Note: the PDK is modified. The flow below ran on IHP SG13G2 with a modified .lib file, in which the cells' delays, pin capacitances and power were randomly rescaled. The results are therefore not those of the original IHP SG13G2. The other PDK files (.lef, .gds, wire RC) are unchanged.

**config.mk**
```make
export PLATFORM = ihp-sg13g2
export DESIGN_NAME = mmul_c_writeback_ctrl
export DESIGN_NICKNAME = d
export VERILOG_FILES = /design/src/rtl/mmul_c_writeback_ctrl.sv
export SDC_FILE = /design/constraint.sdc
export NUM_CORES = 1
export LEC_CHECK = 0
export BUFFER_PORTS_ARGS = -buffer_cell sg13g2_buf_4
export CAP_MARGIN = 20
export CORE_AREA = 17 17 80 83
export CTS_CLUSTER_DIAMETER = 30
export DETAILED_ROUTE_END_ITERATION = 10
export DIE_AREA = 0 0 97 100
export LIB_FILES = /design/modified/sg13g2_stdcell_typ_1p20V_25C.lib
export PLACE_DENSITY = 0.57
export SLEW_MARGIN = 30
export SYNTH_ARGS = -nofsm -noshare
export SYNTH_HDL_FRONTEND = slang
export SYNTH_SLANG_ARGS = --single-unit
```
**constraint.sdc**
```tcl
create_clock -name clk -period 0.9 [get_ports clk]
set_clock_uncertainty 0.15 [all_clocks]
set_input_delay 0.09 -clock clk [delete_from_list [all_inputs] [get_ports clk]]
set_output_delay 0.09 -clock clk [all_outputs]
set_load 0.05 [all_outputs]
```
**src/rtl/mmul_c_writeback_ctrl.sv**
```systemverilog
// Drains the PE output buffer into the C BRAM and shares that BRAM port with host reads.
// Define MMUL_C_HOST_RD_EN to enable host read arbitration; otherwise the host port is inert.
module mmul_c_writeback_ctrl #(
    parameter int M        = 3,
    parameter int N        = 3,
    parameter int WB_BURST = 4,
    localparam int ADDR_WIDTH_C = (M * N > 1) ? $clog2(M * N) : 1
) (
    input  logic                    clk,
    input  logic                    rst,
    input  logic                    wb_start,
    output logic                    pe_output_capture_en,
    output logic                    pe_output_buffer_reset,
    output logic [ADDR_WIDTH_C-1:0] pe_write_idx,
    output logic                    en_c_bram,
    output logic                    we_c_bram,
    output logic [ADDR_WIDTH_C-1:0] addr_c_bram,
    input  logic                    host_rd_req,
    input  logic [ADDR_WIDTH_C-1:0] host_rd_addr,
    output logic                    host_rd_gnt,
    output logic                    host_rd_valid,
    output logic                    wb_busy,
    output logic                    wb_done
);

    typedef enum logic [2:0] {
        IDLE,
        CAPTURE,
        WRITE,
        YIELD,
        DONE
    } state_t;

    localparam logic [ADDR_WIDTH_C-1:0] LAST_IDX = ADDR_WIDTH_C'(M * N - 1);

    state_t                  state;
    logic [ADDR_WIDTH_C-1:0] idx;
    logic                    capture_q;
    logic                    write_q;
    logic                    done_q;
    logic                    busy_q;

`ifdef MMUL_C_HOST_RD_EN
    localparam int BURST_W = (WB_BURST > 1) ? $clog2(WB_BURST) : 1;
    localparam logic [BURST_W-1:0] BURST_MAX = BURST_W'(WB_BURST - 1);

    logic [BURST_W-1:0] burst_cnt;
    logic               host_slot;

    // The host owns the port in every state except an active write cycle.
    assign host_slot   = (state == IDLE) || (state == CAPTURE) ||
                         (state == YIELD) || (state == DONE);
    assign host_rd_gnt = host_rd_req && host_slot;

    always_ff @(posedge clk) begin
        if (rst) begin
            burst_cnt     <= '0;
            host_rd_valid <= 1'b0;
        end else begin
            host_rd_valid <= host_rd_gnt;
            if (state == WRITE) begin
                burst_cnt <= (burst_cnt == BURST_MAX) ? burst_cnt : burst_cnt + BURST_W'(1);
            end else if (state == IDLE || state == YIELD) begin
                burst_cnt <= '0;
            end
        end
    end
`else
    logic unused_host;

    assign unused_host   = ^{host_rd_req, host_rd_addr};
    assign host_rd_gnt   = 1'b0;
    assign host_rd_valid = 1'b0;
`endif

    // Outputs are registered alongside the state so they line up with the state they describe.
    always_ff @(posedge clk) begin
        if (rst) begin
            state     <= IDLE;
            idx       <= '0;
            capture_q <= 1'b0;
            write_q   <= 1'b0;
            done_q    <= 1'b0;
            busy_q    <= 1'b0;
        end else begin
            capture_q <= 1'b0;
            done_q    <= 1'b0;
            case (state)
                IDLE: begin
                    idx <= '0;
                    if (wb_start) begin
                        state     <= CAPTURE;
                        capture_q <= 1'b1;
                        busy_q    <= 1'b1;
                    end
                end
                CAPTURE: begin
                    state   <= WRITE;
                    write_q <= 1'b1;
                end
                WRITE: begin
                    if (idx == LAST_IDX) begin
                        state   <= DONE;
                        idx     <= '0;
                        write_q <= 1'b0;
                        busy_q  <= 1'b0;
                        done_q  <= 1'b1;
                    end else begin
                        idx <= idx + ADDR_WIDTH_C'(1);
`ifdef MMUL_C_HOST_RD_EN
                        if (burst_cnt == BURST_MAX && host_rd_req) begin
                            state   <= YIELD;
                            write_q <= 1'b0;
                        end
`endif
                    end
                end
                YIELD: begin
                    state   <= WRITE;
                    write_q <= 1'b1;
                end
                DONE: begin
                    state <= IDLE;
                end
                default: begin
                    state   <= IDLE;
                    idx     <= '0;
                    write_q <= 1'b0;
                    busy_q  <= 1'b0;
                end
            endcase
        end
    end

    assign pe_output_capture_en   = capture_q;
    assign pe_output_buffer_reset = done_q;
    assign wb_done                = done_q;
    assign wb_busy                = busy_q;
    assign pe_write_idx           = idx;
    assign we_c_bram              = write_q;
    assign en_c_bram              = write_q | host_rd_gnt;
    assign addr_c_bram            = host_rd_gnt ? host_rd_addr : idx;

endmodule

```
**ihp-sg13g2_excerpts/config.mk**
```make
# From ihp-sg13g2/config.mk (excerpt)
# The design's config.mk overrides what is set with ?=.
export DONT_USE_CELLS += \
sg13g2_lgcp_1 \
sg13g2_sighold \
sg13g2_slgcp_1 \
sg13g2_dfrbp_2
export IO_PLACER_V ?= Metal2
export IO_PLACER_H ?= Metal3
export CORE_MARGIN ?= 17.5
export PLACE_DENSITY ?= 0.65
export MIN_ROUTING_LAYER    ?= Metal2
export MAX_ROUTING_LAYER    ?= Metal5
```
**ihp-sg13g2_excerpts/tech.lef**
```lef
# From ihp-sg13g2/lef/sg13g2_tech.lef (excerpt)
LAYER Metal2
  TYPE ROUTING ;
  DIRECTION VERTICAL ;
  PITCH 0.48 ;
  WIDTH 0.20 ;
END Metal2
LAYER Metal3
  TYPE ROUTING ;
  DIRECTION HORIZONTAL ;
  PITCH 0.42 ;
  WIDTH 0.20 ;
END Metal3
LAYER Metal4
  TYPE ROUTING ;
  DIRECTION VERTICAL ;
  PITCH 0.48 ;
  WIDTH 0.20 ;
END Metal4
LAYER Metal5
  TYPE ROUTING ;
  DIRECTION HORIZONTAL ;
  PITCH 0.42 ;
  WIDTH 0.20 ;
END Metal5
# From ihp-sg13g2/lef/sg13g2_stdcell.lef (excerpt)
SITE CoreSite
  CLASS CORE ;
  SIZE 0.48 BY 3.78 ;
END CoreSite
```
**ihp-sg13g2_excerpts/setRC.tcl**
```tcl
# From ihp-sg13g2/setRC.tcl (excerpt)
# kohm/um and pF/um, for estimates until the routed wires are extracted.
set_layer_rc -layer Metal2 -resistance 2.53519E-03 -capacitance 1.69121E-04
set_layer_rc -layer Metal3 -resistance 1.54329E-03 -capacitance 1.82832E-04
set_layer_rc -layer Metal4 -resistance 6.31424E-04 -capacitance 1.66454E-04
set_layer_rc -layer Metal5 -resistance 6.84051E-04 -capacitance 8.57431E-05
set_wire_rc -signal -resistance 2.07259E-03 -capacitance 1.73072E-04
set_wire_rc -clock -resistance 2.48603E-03 -capacitance 1.44812E-04
```
**ihp-sg13g2_excerpts/modified/cells.lib**
```liberty
/* modified .lib: these are not the original PDK's values */
/* Excerpt of the modified library that the flow read. Cells: for some kinds of gate, the type with
   the most instances after synthesis (run 1). It also covers part of the worst setup path after
   layout (run 1). Some of that path's arcs have their delay table, with only the index points near
   the path's slews and loads. Of an arc's conditions, only those that set its delay on the path are
   kept. The other tables are samples, cut to their first index points. Other cells, attributes and
   tables are omitted. */
/* /design/modified/sg13g2_stdcell_typ_1p20V_25C.lib (modified) */
library (sg13g2_stdcell_typ_1p20V_25C) {
  delay_model : table_lookup;
  capacitive_load_unit (1,pf);
  leakage_power_unit : "1pW";
  time_unit : "1ns";
  voltage_unit : "1V";
  input_threshold_pct_fall : 50;
  input_threshold_pct_rise : 50;
  nom_voltage : 1.2;
  output_threshold_pct_fall : 50;
  output_threshold_pct_rise : 50;
  slew_lower_threshold_pct_fall : 20;
  slew_lower_threshold_pct_rise : 20;
  slew_upper_threshold_pct_fall : 80;
  slew_upper_threshold_pct_rise : 80;
  power_lut_template (POWER_7x7ds1) {
    variable_1 : input_transition_time;
    variable_2 : total_output_net_capacitance;
  }
  lu_table_template (TIMING_DELAY_7x7ds1) {
    variable_1 : input_net_transition;
    variable_2 : total_output_net_capacitance;
  }
  power_lut_template (passive_POWER_7x1ds1) {
    variable_1 : input_transition_time;
  }
  cell (sg13g2_a21oi_1) {
    area : 9.072;
    cell_leakage_power : 106.464;
    pin (Y) {
      direction : "output";
      function : "!((A1*A2)+B1)";
      timing () {
        related_pin : "A1";
        timing_sense : negative_unate;
        timing_type : combinational;
        cell_rise (TIMING_DELAY_7x7ds1) {
          index_1 ("0.0186, 0.0966");
          index_2 ("0.001, 0.0234, 0.039");
          values ( \
            "0.0333062, 0.126879, 0.190803", \
            "0.0515799, 0.149925, 0.214149" \
          );
        }
      }
      internal_power () {
        related_pin : "B1";
        rise_power (POWER_7x7ds1) {
          index_1 ("0.0186, 0.0966");
          index_2 ("0.001, 0.0234");
          values ( \
            "0.00313079, 0.00375545", \
            "0.0030478, 0.00340801" \
          );
        }
      }
    }
    pin (A1) {
      direction : "input";
      capacitance : 0.0030742;
    }
    pin (A2) {
      direction : "input";
      capacitance : 0.00311048;
    }
    pin (B1) {
      direction : "input";
      capacitance : 0.00293586;
    }
  }
  cell (sg13g2_buf_1) {
    area : 7.2576;
    cell_leakage_power : 123.555;
    pin (X) {
      direction : "output";
      function : "A";
      internal_power () {
        related_pin : "A";
        rise_power (POWER_7x7ds1) {
          index_1 ("0.0186, 0.0966");
          index_2 ("0.001, 0.0234");
          values ( \
            "0.011486, 0.0123101", \
            "0.0109405, 0.011616" \
          );
        }
      }
    }
    pin (A) {
      direction : "input";
      capacitance : 0.00239919;
    }
  }
  cell (sg13g2_dfrbpq_1) {
    area : 48.9888;
    cell_leakage_power : 336.941;
    pin (Q) {
      direction : "output";
      function : "IQ";
      timing () {
        related_pin : "CLK";
        timing_sense : non_unate;
        timing_type : rising_edge;
        cell_rise (TIMING_DELAY_7x7ds1) {
          index_1 ("0.0186, 0.0966, 0.174");
          index_2 ("0.001, 0.0234");
          values ( \
            "0.151623, 0.214909", \
            "0.188067, 0.251911", \
            "0.212965, 0.276693" \
          );
        }
      }
    }
    pin (CLK) {
      direction : "input";
      capacitance : 0.00293586;
      internal_power () {
        rise_power (passive_POWER_7x1ds1) {
          index_1 ("0.0186, 0.0966, 0.174");
          values ( \
            "0.0166807, 0.0160974, 0.0161372" \
          );
        }
      }
    }
    pin (D) {
      direction : "input";
      capacitance : 0.0015048;
    }
    pin (RESET_B) {
      direction : "input";
      capacitance : 0.00539186;
    }
    ff (IQ,IQN) {
      clear : "RESET_B'";
      clocked_on : "CLK";
      next_state : "D";
    }
  }
  cell (sg13g2_dlygate4sd3_1) {
    area : 16.3296;
    pin (X) {
      direction : "output";
      function : "A";
      timing () {
        related_pin : "A";
        timing_sense : positive_unate;
        timing_type : combinational;
        cell_fall (TIMING_DELAY_7x7ds1) {
          index_1 ("0.0186, 0.0966, 0.174");
          index_2 ("0.001, 0.0234");
          values ( \
            "0.41277, 0.50261", \
            "0.462386, 0.552199", \
            "0.503951, 0.593836" \
          );
        }
      }
    }
    pin (A) {
      direction : "input";
      capacitance : 0.00159186;
    }
  }
  cell (sg13g2_inv_1) {
    area : 5.4432;
    cell_leakage_power : 51.6626;
    pin (Y) {
      direction : "output";
      function : "!(A)";
      timing () {
        related_pin : "A";
        timing_sense : negative_unate;
        timing_type : combinational;
        cell_fall (TIMING_DELAY_7x7ds1) {
          index_1 ("0.0966, 0.174, 0.3294");
          index_2 ("0.001, 0.0234, 0.039");
          values ( \
            "0.0432558, 0.128457, 0.169475", \
            "0.0549434, 0.165566, 0.213827", \
            "0.0697252, 0.221096, 0.283354" \
          );
        }
      }
    }
    pin (A) {
      direction : "input";
      capacitance : 0.00249468;
    }
  }
  cell (sg13g2_nand2_1) {
    area : 7.2576;
    cell_leakage_power : 109.682;
    pin (Y) {
      direction : "output";
      function : "!(A*B)";
      timing () {
        related_pin : "A";
        timing_sense : negative_unate;
        timing_type : combinational;
        cell_rise (TIMING_DELAY_7x7ds1) {
          index_1 ("0.0186, 0.0966");
          index_2 ("0.001, 0.0234, 0.039");
          values ( \
            "0.0270344, 0.103364, 0.154814", \
            "0.0520097, 0.15412, 0.207406" \
          );
        }
      }
    }
    pin (A) {
      direction : "input";
      capacitance : 0.00230874;
    }
    pin (B) {
      direction : "input";
      capacitance : 0.0023825;
    }
  }
  cell (sg13g2_nor2_1) {
    area : 7.2576;
    cell_leakage_power : 91.2159;
    pin (Y) {
      direction : "output";
      function : "!(A+B)";
    }
    pin (A) {
      direction : "input";
      capacitance : 0.00264539;
    }
    pin (B) {
      direction : "input";
      capacitance : 0.00253958;
    }
  }
  cell (sg13g2_nor4_1) {
    area : 10.8864;
    pin (Y) {
      direction : "output";
      function : "!(A+B+C+D)";
      timing () {
        related_pin : "C";
        timing_sense : negative_unate;
        timing_type : combinational;
        cell_rise (TIMING_DELAY_7x7ds1) {
          index_1 ("0.0186, 0.0966, 0.174");
          index_2 ("0.001, 0.0234");
          values ( \
            "0.0947025, 0.353612", \
            "0.117919, 0.378675", \
            "0.134391, 0.402422" \
          );
        }
      }
    }
    pin (A) {
      direction : "input";
      capacitance : 0.00259847;
    }
    pin (B) {
      direction : "input";
      capacitance : 0.00261261;
    }
    pin (C) {
      direction : "input";
      capacitance : 0.00258593;
    }
    pin (D) {
      direction : "input";
      capacitance : 0.00246435;
    }
  }
  cell (sg13g2_o21ai_1) {
    area : 9.072;
    cell_leakage_power : 92.4472;
    pin (Y) {
      direction : "output";
      function : "!((A1+A2)*B1)";
      timing () {
        related_pin : "B1";
        timing_sense : negative_unate;
        timing_type : combinational;
        when : "(!A1 * A2)";
        cell_rise (TIMING_DELAY_7x7ds1) {
          index_1 ("0.0186, 0.0966");
          index_2 ("0.001, 0.0234, 0.039");
          values ( \
            "0.0272598, 0.108018, 0.162397", \
            "0.0519917, 0.153146, 0.208708" \
          );
        }
      }
    }
    pin (A1) {
      direction : "input";
      capacitance : 0.00364127;
    }
    pin (A2) {
      direction : "input";
      capacitance : 0.00360785;
    }
    pin (B1) {
      direction : "input";
      capacitance : 0.0034664;
    }
  }
  cell (sg13g2_or4_1) {
    area : 14.5152;
    cell_leakage_power : 171.27;
    pin (X) {
      direction : "output";
      function : "(A+B+C+D)";
      timing () {
        related_pin : "A";
        timing_sense : positive_unate;
        timing_type : combinational;
        cell_rise (TIMING_DELAY_7x7ds1) {
          index_1 ("0.0186, 0.0966");
          index_2 ("0.001, 0.0234");
          values ( \
            "0.063497, 0.12896", \
            "0.103992, 0.169311" \
          );
        }
      }
    }
    pin (A) {
      direction : "input";
      capacitance : 0.00251021;
    }
    pin (B) {
      direction : "input";
      capacitance : 0.00242224;
    }
    pin (C) {
      direction : "input";
      capacitance : 0.00239046;
    }
    pin (D) {
      direction : "input";
      capacitance : 0.00231082;
    }
  }
  cell (sg13g2_tiehi) {
    area : 7.2576;
    cell_leakage_power : 57.4854;
    pin (L_HI) {
      direction : "output";
      function : "1";
    }
  }
}
```
# results with the modified .lib
After elaboration in Yosys (flattened, before gate mapping)
Index checks and enable logic that the tools add are counted.
{"block": "word_totals", "regBits": 11, "input_bits": 8, "output_inout_bits": 16}
{"block": "classes", "add_sub_neg": 1, "n_eq_ne": 7, "mux": 11, "bitwise": 4, "n_reduce_logical": 9}
{"op": "case mux 3 bit (3 select lines)", "count": 1}
{"op": "case mux 4 bit (2 select lines)", "count": 1}
{"op": "OR reduction 2 bit", "count": 4}
{"op": "equality test 3 x 2 -> 1 bit (second input constant)", "count": 2}
{"op": "two-way mux 3 bit", "count": 2}
{"op": "case mux 1 bit (3 select lines)", "count": 2}
{"op": "adder 4 x 1 -> 4 bit (second input constant)", "count": 1}
{"op": "equality test 4 bit (second input constant)", "count": 1}
{"op": "two-way mux 1 bit", "count": 4}
{"op": "two-way mux 4 bit", "count": 1}
{"op": "inequality test 2 bit (second input constant)", "count": 2}
{"op": "inverter 1 bit", "count": 4}
{"op": "AND reduction 2 bit", "count": 2}
{"op": "equality test 3 x 1 -> 1 bit (second input constant)", "count": 1}
{"op": "equality test 3 bit (second input constant)", "count": 1}
{"op": "logical NOT 3 bit", "count": 1}
{"op": "AND reduction 3 bit", "count": 1}
{"op": "OR reduction 3 bit", "count": 1}

Depth between registers and ports, before layout
Gate-level depths: netlist (run 1).
{"block": "depth", "depth_word": 4, "depth_mapped": 5, "mapped_depth_nobuf": 4}

Least setup slack after synthesis (run 1)
OpenSTA, ideal clock, no wires.
{"block": "synth_timing", "kind": "flip-flop to flip-flop", "start": "register idx[3], in the netlist pe_write_idx[3]", "end": "register busy_q, in the netlist wb_busy", "setup_time_ps": 120, "arrival_ps": 799, "slack_ps": -169, "path_stages_with_launch": 6, "n_path_buf": 1, "path_cell_list": "dfrbpq_1 -> inv_1 -> or4_1 -> buf_2 -> a221oi_1 -> o21ai_1"}
{"block": "synth_between", "elab_chain_len": 3}
{"item": "start: declaration", "line_no": "37", "source": "logic [ADDR_WIDTH_C-1:0] idx;"}
{"item": "start signal: assignment", "line_no": "109", "source": "idx <= idx + ADDR_WIDTH_C'(1);"}
{"item": "equality test 4 bit", "line_no": "102", "source": "if (idx == LAST_IDX) begin"}
{"item": "inequality test 2 bit (no line)"}
{"item": "AND reduction 3 bit (no line)"}
{"item": "end signal: assignment", "line_no": "94", "source": "busy_q <= 1'b1;"}
{"item": "end signal: assignment", "line_no": "106", "source": "busy_q <= 1'b0;"}
{"item": "end signal: assignment", "line_no": "129", "source": "busy_q <= 1'b0;"}
{"item": "end: declaration", "line_no": "41", "source": "logic busy_q;"}
Every way passes these cells.
A chain may end at the register's enable or synchronous reset.

Use of the excerpt's cells after synthesis (run 1)
{"cell_type": "dfrbpq_1", "count": 11, "total_area_um2": 538.9}
{"cell_type": "buf_1", "count": 8, "total_area_um2": 58.1}
{"cell_type": "a21oi_1", "count": 5, "total_area_um2": 45.4}
{"cell_type": "o21ai_1", "count": 5, "total_area_um2": 45.4}
{"cell_type": "nand2_1", "count": 5, "total_area_um2": 36.3}
{"cell_type": "nor2_1", "count": 5, "total_area_um2": 36.3}
{"cell_type": "inv_1", "count": 4, "total_area_um2": 21.8}
{"cell_type": "or4_1", "count": 2, "total_area_um2": 29.0}
{"cell_type": "nor4_1", "count": 2, "total_area_um2": 21.8}
{"cell_type": "tiehi", "count": 1, "total_area_um2": 7.3}
{"cell_type": "types not in the excerpt (12)", "count": 26, "total_area_um2": 263.1}
{"cell_type": "all cells", "count": 74, "total_area_um2": 1103.2}

Slew, load and delay along the final worst setup path (run 1)
Extracted parasitics: loads include the wires, and delays are computed at the effective capacitance, not at the whole load.
{"block": "layout_path_start", "kind": "input port to flip-flop", "port_arrival_ns": 0.0900}
{"cell_type": "buf_4", "arc": "A->X", "edge_in_out": "fall->fall", "wire_delay_in_ns": 0.0001, "input_transition_ns": 0.0001, "output_load_pF": 0.0269, "cell_delay_ns": 0.0821, "t_out_ns": 0.1722}
{"cell_type": "dlygate4sd3_1", "arc": "A->X", "edge_in_out": "fall->fall", "wire_delay_in_ns": 0.0002, "input_transition_ns": 0.0386, "output_load_pF": 0.0116, "cell_delay_ns": 0.4681, "t_out_ns": 0.6404}
{"cell_type": "nor4_1", "arc": "C->Y", "edge_in_out": "fall->rise", "wire_delay_in_ns": 0.0001, "input_transition_ns": 0.0720, "output_load_pF": 0.0070, "cell_delay_ns": 0.1801, "t_out_ns": 0.8207}
{"cell_type": "inv_1", "arc": "A->Y", "edge_in_out": "rise->fall", "wire_delay_in_ns": 0.0000, "input_transition_ns": 0.1780, "output_load_pF": 0.0039, "cell_delay_ns": 0.0698, "t_out_ns": 0.8905}
{"cell_type": "o21ai_1", "arc": "B1->Y", "edge_in_out": "fall->rise", "wire_delay_in_ns": 0.0000, "input_transition_ns": 0.0487, "output_load_pF": 0.0024, "cell_delay_ns": 0.0423, "t_out_ns": 0.9328}
{"block": "layout_path_end", "arrival_ns": 0.9328, "required_time_ns": 0.8343, "slack_ns": -0.0985}

# results with the modified .lib
==> flow_summary.yaml, run 1 <==
run_status:
  status: "complete, but fails checks"
  violations: "hold timing, setup timing"
floorplan:
  die_h_um: 100
  die_area_um2: 9700
  pin_count: 24
  die_w_um: 97
  coreArea_um2: 3774
  initial_core_util_pct: 29.23
  row_count: 16
  num_tap_cells: 0
synthesis:
  synthTopCellsByArea: "dfrbpq_1 49%, buf_1 5.3%, a21oi_1 4.1%"
  synth_xor_area_share_pct: 0
  synth_cells: 74
  yosysWarningCount: 1
  yosysTopAreaCell: "dfrbpq_1"
  yosys.area_share.simple_pct: 28.29
  synth_compound_area_share_pct: 11.84
  syn_avg_cell_area_um2: 14.91
  netlist_area_um2: 1103
  muxShareOfSynthArea_pct: 0
  synth_comb_area_leader: "simple AND/OR/NAND/NOR gates"
  synth-seq-area-share_pct: 48.85
  synth_top_cell_area_share_pct: 48.85
  yosys.cell_types.count: 22
  ys_ff_latch: 11
placement:
  pre_cts_ws_ps: -69.79
  dp.cells: 111
  detailed_place_hpwl_um: 1685
  portBuffers: 16
  place_congestion: 0.4730
detailed_routing:
  drcViolationCount: 0
  vias: 628
  routed_wl_um: 2430
  first_pass_iters: 4
  wl_per_cell_um: 19.13
  avgViaCountPerCell: 4.945
  antenna_left: 0
  drt_iter0_drc: 74
clocking:
  clock_latency_ps: 200
  tritoncts: "built"
  clock-root-buffer: "buf_2"
  clock_sinks: 11
  cts_buffers: 3
  h-tree-depth: 1
  cts_buffer_depth: 2
  path_clk_slew_ps: 80
timing:
  fin_crit_sh_pct: 110.9
  setup_violations: 12
  fmax_mhz: 1002
  timing.hold.ws_ps: -56.50
  fin_crit_ps: 998.5
  fanout_violations: 0
  rsz0062_at_grt: "true"
  maxSlewHeadroom_pct: 92.90
  drv_slew: 0
  tightest_slew_ps: 178.0
  hold_viol: 2
  worst_slack_ps: -98.49
pwr:
  pwr_density_cell_nw_per_um2: 850.0
  p_leak_uw: 0.1338
  vdd_ir_drop_max_uv: 7982
global_routing:
  grt_pass1_vias: 636
  grt_util_all_layers_pct: 3.800
  grt_remaining_overflow: 0
  antenna_found_initial: 0
  grt_pass1_wl_um: 3866
  grt_max_degree: 9
finish:
  multi_input_area_um2: 457.2
  layout.cells.non_filler: 127
  fillCellCount: 226
  fin_nets: 136
  ff_latch_area_um2: 549.8
  syn_to_final_growth_pct: 72.86
  layout-drive-gt1-share_pct: 31.50
  antenna_cells: 0
worst_setup_path:
  cp-end-kind: "flop"
  cp.arrival_ps: 930
  cp_max_fo: 7
  critPathKind: "in2reg"
  ff2ff_path_depth: 5
  required_ps: 830
  cp-start-kind: "input pin"
flow_run:
  drv_cap: 0
min_path:
  holdPathStages: 3
  hold_class: "in2reg"
## critical path: stages
cell	delay (ps)
buf_4	80
dlygate4sd3_1	470
nor4_1	180
inv_1	70
o21ai_1	40
## where the power goes
group	switching, uW	internal (uW)
clock	110	176
combinational	106	185
sequential	12.0	1030
## cells in the mapped netlist
cell type / instances
nand2b_2: 1
dfrbpq_1: 11
nand4_1: 2
tiehi: 1
buf_1: 8
a221oi_1: 1
a21oi_1: 5
nor2b_1: 3
buf_2: 3
nor4_1: 2
o21ai_1: 5
inv_1: 4
nor2_1: 5
tielo: 1
nor3_1: 3
nand3_1: 3
a21o_1: 2
or4_1: 2
nand3b_1: 2
or2_1: 2
nand2b_1: 3
nand2_1: 5
## cell families (layout without fill, tap and decap cells)
logic type,after synthesis,count (layout)
flops,11,11
compound gates,13,13
buf+inv,15,57
simple gates,33,33
other cells,2,13
## through the flow
stage	total power [uW]	hold WS, ps	setup TNS (ps)	cell area (um2)	util [%]
floorplan	1182	61.57	-216.3	1192	-
global placement	1268	124.8	-80.23	1495	39.62
detailed placement	1269	121.9	-143.5	1495	39.62
CTS	1612	-100.6	-346.8	1809	47.93
global route	1663	-79.44	-1445	1907	50.53
finish	1621	-56.50	-618.3	1907	50.53
## path summary, 6_finish.rpt
| kind | from | endpoint | slack [ps] |
|---|---|---|---|
| worst max-delay path | rst | wb_busy | -100 |
| worst min-delay path | wb_start | state[0] | -60 |
| worst max register to register | pe_write_idx[3] | we_c_bram | -100 |
| worst min register to register | state[0] | state[0] | 170 |
## final cells by class
class	instances	share of cell area (%)
sequential	11	28.83
tie	13	4.948
multi-input combinational	46	23.98
timing repair buffer	49	39.11
clock buffer	4	1.903
inverter	4	1.237
## per-layer routing
metal	track usage, %	routed length, um	vias up
Metal1	-	-	344
Metal2	10.60	1273	259
Metal3	5.279	1020	25
Metal4	0.1598	136	0
Metal5	0	0	-
## cell usage in the layout (no fill, tap or decap), types with 5 or more instances in the layout
| master | synthesis | final |
|---|---|---|
| dfrbpq_1 | 11 | 5 |
| a21oi_1 | 5 | 5 |
| buf_1 | 8 | 19 |
| dlygate4sd3_1 | 0 | 5 |
| tiehi | 1 | 11 |
| buf_4 | 0 | 11 |
| o21ai_1 | 5 | 5 |
| buf_8 | 0 | 9 |
| dfrbpq_2 | 0 | 6 |
| nand2_1 | 5 | 5 |
| buf_2 | 3 | 6 |
## state kept, by name, indices dropped and copies added, names as in the netlist
name,count
we_c_bram,1
state,3
wb_busy,1
pe_output_capture_en,1
pe_write_idx,4
pe_output_buffer_reset,1
## what timing repair did
item / CTS / global route
gates resized for setup: 22 / 5
pin swaps: 7 / 4
hold buffers: 3 / 2
setup endpoints to repair: 16 / 18
setup buffers: 3 / 4
hold endpoints to repair: 8 / 4
No activity file was read; power rests on OpenSTA's default activity.
==> run 2, diff against run 1 <==
--- a/config.mk
+++ b/config.mk
@@ -8,6 +8,7 @@
 export BUFFER_PORTS_ARGS = -buffer_cell sg13g2_buf_4
 export CAP_MARGIN = 20
 export CORE_AREA = 17 17 80 83
+export CTS_BUF_LIST = sg13g2_buf_4
 export CTS_CLUSTER_DIAMETER = 30
 export DETAILED_ROUTE_END_ITERATION = 10
 export DIE_AREA = 0 0 97 100
# results with the modified .lib
==> flow_summary.yaml, run 2 (synthesis results as in run 1) <==
clocking:
  clock_latency_ps: 200
  h-tree-depth: 1
  clock-root-buffer: "buf_4"
  cts_buffers: 3
  path_clk_slew_ps: 50
  tritoncts: "built"
  cts_buffer_depth: 2
  clock_sinks: 11
pwr:
  p_leak_uw: 0.1334
  fin_total_pwr_uw: 1698
  pwr_density_cell_nw_per_um2: 881.0
  vdd_ir_drop_max_uv: 5590
worst_setup_path:
  ff2ff_path_depth: 4
  cp.arrival_ps: 940
  rrSetupSlack_ps: -110
  cp-end-kind: "flop"
  required_ps: 830
  crit_path_start: "state[2]"
  reg2reg_to: "pe_write_idx[3]"
  worstReg2RegStart: "state[2]"
  cp_cell_sequence: "nand2b_2 -> nor2_2 -> nand4_1 -> nand3_1"
  cp_max_fo: 4
  slowest_stage: "dfrbpq_2"
  cpPeakStageDelay_ps: 190
  critPathKind: "reg2reg"
  cp-start-kind: "flop"
run_status:
  status: "complete, but fails checks"
  violations: "hold timing, setup timing"
finish:
  largest_register_ffs: 4
  mostFrequentLayoutCells: "24 x buf_1, 11 x buf_4, 11 x buf_8, 11 x tiehi, 6 x dfrbpq_2"
  final_common_cell: "buf_1"
  fillCellCount: 221
  design_area_um2: 1927
  antenna_cells: 0
  ff_latch_area_um2: 549.8
  fin_nets: 135
  layout-drive-gt1-share_pct: 32.54
  syn_to_final_growth_pct: 74.67
  multi_input_area_um2: 488.1
detailed_routing:
  wl_metal2_um: 1377
  wl_metal4_um: 73
  antenna_left: 0
  wl_metal3_um: 1019
  routed_wl_um: 2470
  first_pass_iters: 4
  drcViolationCount: 0
  wl_per_cell_um: 19.60
  vias: 623
  avgViaCountPerCell: 4.944
  drt_iter0_drc: 56
timing:
  setup_violations: 9
  maxSlewHeadroom_pct: 94.21
  fin_crit_ps: 1009
  fanout_violations: 0
  tightest_slew_ps: 145.2
  fin_crit_sh_pct: 112.1
  timing.hold.ws_ps: -43.13
  fmax_mhz: 991.2
  worst_slack_ps: -108.9
  hold_viol: 3
  rsz0062_at_grt: "true"
  drv_slew: 0
  tns_ps: -520.0
floorplan:
  initial_core_util_pct: 29.23
  die_w_um: 97
  die_h_um: 100
  pin_count: 24
  coreArea_um2: 3774
  die_area_um2: 9700
  num_tap_cells: 0
  row_count: 16
placement:
  portBuffers: 16
  detailed_place_hpwl_um: 1685
  place_congestion: 0.4730
  place_area_um2: 1495
global_routing:
  grt_pass1_wl_um: 3895
  grt_util_all_layers_pct: 3.867
  antenna_found_initial: 0
  grt_max_degree: 9
  grt_remaining_overflow: 0
  grt_pass1_vias: 636
min_path:
  hold_end: "state[0]"
  hp-start: "wb_start"
  holdPathStages: 3
  hold_class: "in2reg"
flow_run:
  drv_cap: 0
[run 2: cell count changes in the layout (fill, tap and decap cells not counted), moves of 2 or more]
cell | before | now
buf_2 | 6 | 0
buf_8 | 9 | 11
buf_1 | 19 | 24
dlygate4sd3_1 | 5 | 2
[run 2: critical path, delay by kind of cell (launching register included)]
kind	cells	cell delay (ps)
AND/OR/NAND/NOR	4	550
flip-flops	1	190
[run 2: area by class of cell]
cell class / instances / share of cell area [%]
tie cells: 13 / 4.896
inverters: 4 / 1.412
repair buffers: 48 / 37.29
clock buffers: 3 / 2.260
multi-input cells: 46 / 25.33
clock inverters: 1 / 0.2825
flip-flops and latches: 11 / 28.53
[run 2: power breakdown]
part	total, uW	switching [uW]	internal (uW)
Combinational	281	108	173
Sequential	1050	13.3	1040
Clock	364	113	250
Total	1700	234	1460
[run 2: what timing repair did]
item	CTS	global route
pin swaps	5	6
endpoints found under the setup margin	15	17
hold buffers	1	1
gates resized for setup	22	12
setup buffers	3	6
hold endpoints to repair	6	3
[run 2: per-layer routing]
metal   vias up  part of all wire [%]  global-route usage [%]
Metal5        -                     0                       0
Metal4        0                   3.0                       0
Metal3       18                    41                   5.317
Metal2      259                    56                   11.03
Metal1      346                     -                       -
[run 2: how the worst max path moves through the flow]
stage                           end  slack, ps  cells past startpoint
finish              pe_write_idx[3]       -110                      4
global route                wb_busy       -190                      5
CTS                 pe_write_idx[3]        -50                      4
detailed placement  pe_write_idx[3]        -70                      4
global placement    pe_write_idx[3]        -40                      4
floorplan                   wb_busy        -80                      4
[run 2: metrics by stage]
| stage | util [%] | worst slack, ps | instances |
|---|---|---|---|
| 3_3_place_gp | 39.62 | -44.84 | 111 |
| 5_1_grt | 51.06 | -193.5 | 126 |
| 4_1_cts | 47.55 | -49.68 | 119 |
| 6_report | 51.06 | -108.9 | 126 |
| 2_1_floorplan | - | -81.73 | 85 |
| 3_5_place_dp | 39.62 | -69.79 | 111 |
==> run 3, diff against run 2 <==
==> config.mk (replaced) <==
export PLATFORM = ihp-sg13g2
export DESIGN_NAME = mmul_c_writeback_ctrl
export DESIGN_NICKNAME = d
export VERILOG_FILES = /design/src/rtl/mmul_c_writeback_ctrl.sv
export SDC_FILE = /design/constraint.sdc
export NUM_CORES = 1
export LEC_CHECK = 0
export CAP_MARGIN = 20
export CORE_AREA = 17 17 80 83
export CTS_BUF_LIST = sg13g2_buf_4
export CTS_CLUSTER_DIAMETER = 30
export DETAILED_ROUTE_END_ITERATION = 10
export DIE_AREA = 0 0 97 100
export DONT_BUFFER_PORTS = 1
export LIB_FILES = /design/modified/sg13g2_stdcell_typ_1p20V_25C.lib
export PLACE_DENSITY = 0.49
export SYNTH_ARGS = -nofsm -noshare
export SYNTH_HDL_FRONTEND = slang
export SYNTH_SLANG_ARGS = --single-unit
# results with the modified .lib
==> flow_summary.yaml, run 3 (synthesis results as in run 1) <==
run_status:
  status: "complete, but fails checks"
  violations: "hold timing, setup timing"
clocking:
  path_clk_slew_ps: 50
  cts_buffer_depth: 2
  tritoncts: "built"
  clock_latency_ps: 200
  clock_sinks: 11
  clock-root-buffer: "buf_4"
  ctsHoldBuffers: 1
  cts_buffers: 3
  h-tree-depth: 1
finish:
  multi_input_area_um2: 475.4
  utilization_pct: 40.00
  largest_register_ffs: 4
  fillCellCount: 245
  syn_to_final_growth_pct: 36.84
  final_common_cell: "tiehi"
  antenna_cells: 0
  layout.cells.non_filler: 100
  fin_nets: 109
  mostFrequentLayoutCells: "11 x tiehi, 8 x buf_2, 6 x dfrbpq_2"
  ff_latch_area_um2: 549.8
  layout-drive-gt1-share_pct: 33.00
placement:
  dp.cells: 94
  detailed_place_hpwl_um: 1427
  portBuffers: 0
  place_congestion: 0.4699
timing:
  setup_violations: 5
  fin_crit_sh_pct: 105.7
  rsz0062_at_grt: "true"
  timing.hold.ws_ps: -220.1
  tightest_slew_ps: 247.7
  fin_crit_ps: 951.4
  drv_slew: 0
  fmax_mhz: 1051
  hold_viol: 10
  fanout_violations: 0
  worst_slack_ps: -51.42
  maxSlewHeadroom_pct: 90.12
detailed_routing:
  drt_iter0_drc: 20
  drcViolationCount: 0
  antenna_left: 0
  vias: 518
  routed_wl_um: 1872
  wl_per_cell_um: 18.72
  first_pass_iters: 4
  avgViaCountPerCell: 5.180
global_routing:
  grt_max_degree: 12
  grt_pass1_vias: 543
  grt_remaining_overflow: 0
  grt_pass1_wl_um: 3117
  grt_util_all_layers_pct: 2.975
  antenna_found_initial: 0
worst_setup_path:
  cp.arrival_ps: 880
  cp-end-kind: "flop"
  required_ps: 830
  cp-start-kind: "flop"
  cp_max_fo: 6
  critPathKind: "reg2reg"
floorplan:
  num_tap_cells: 0
  coreArea_um2: 3774
  die_w_um: 97
  initial_core_util_pct: 29.23
  die_h_um: 100
  pin_count: 24
  row_count: 16
  die_area_um2: 9700
flow_run:
  drv_cap: 0
min_path:
  hold_class: "in2reg"
pwr:
  pwr_density_cell_nw_per_um2: 1063
  vdd_ir_drop_max_uv: 29200
  p_leak_uw: 0.1490
==> run 3: changes by cell type in the layout (fill, tap and decap cells not counted), moves of 2 or more <==
cell,change
buf_8,-6
buf_16,-2
buf_2,+8
buf_4,-6
buf_1,-19
==> run 3: report_power, final <==
group | switching, uW | internal [uW]
combinational | 87.8 | 95.6
sequential | 15.8 | 1040
clock | 116 | 251
total | 219 | 1390
==> run 3: cell type report <==
cell class / instances / share of cell area (%)
tie: 13 / 6.250
clock buffer: 3 / 2.885
timing repair buffer: 22 / 21.03
sequential: 11 / 36.42
inverter: 4 / 1.563
clock inverter: 1 / 0.3606
multi-input combinational: 46 / 31.49
==> run 3: worst paths after layout <==
kind                            slack (ps)               to  cells after the start             from
worst max register to register         -50         state[2]                      3  pe_write_idx[0]
worst min-delay path                  -220  pe_write_idx[1]                      1              rst
worst max-delay path                   -50         state[2]                      3  pe_write_idx[0]
worst min register to register         160         state[0]                      1         state[0]
==> run 3: per-stage QoR <==
stage          TNS (ps)  worst slack (ps)  hold slack (ps)  total power, uW  instance area, um2
2_1_floorplan    -216.3            -81.73            61.57             1182                1192
3_3_place_gp     -85.61            -31.95           -6.823             1214                1317
3_5_place_dp     -109.1            -47.38           -6.674             1214                1317
4_1_cts          -131.7            -35.58           -221.0             1605                1462
5_1_grt          -543.6            -92.87           -227.2             1646                1510
6_report         -165.0            -51.42           -220.1             1604                1510
==> run 3: timing repair <==
action                                  in CTS  in global routing
endpoints found under the hold margin       11                 10
resized for setup                           12                 11
pin swaps                                    0                  5
setup buffers                                0                  1
endpoints found under the setup margin      11                 14
==> run 3: critical path, stage by stage, from the launching register on <==
cell and delay [ps]:
dfrbpq_2 200, or4_1 280, buf_2 130, nor3_2 80
==> run 3: per-layer routing <==
layer	wire length, um	global-route usage (%)	vias to the layer above
Metal2	1021	7.192	227
Metal5	0	0	-
Metal3	828	5.013	2
Metal4	22	0	0
Metal1	-	-	289
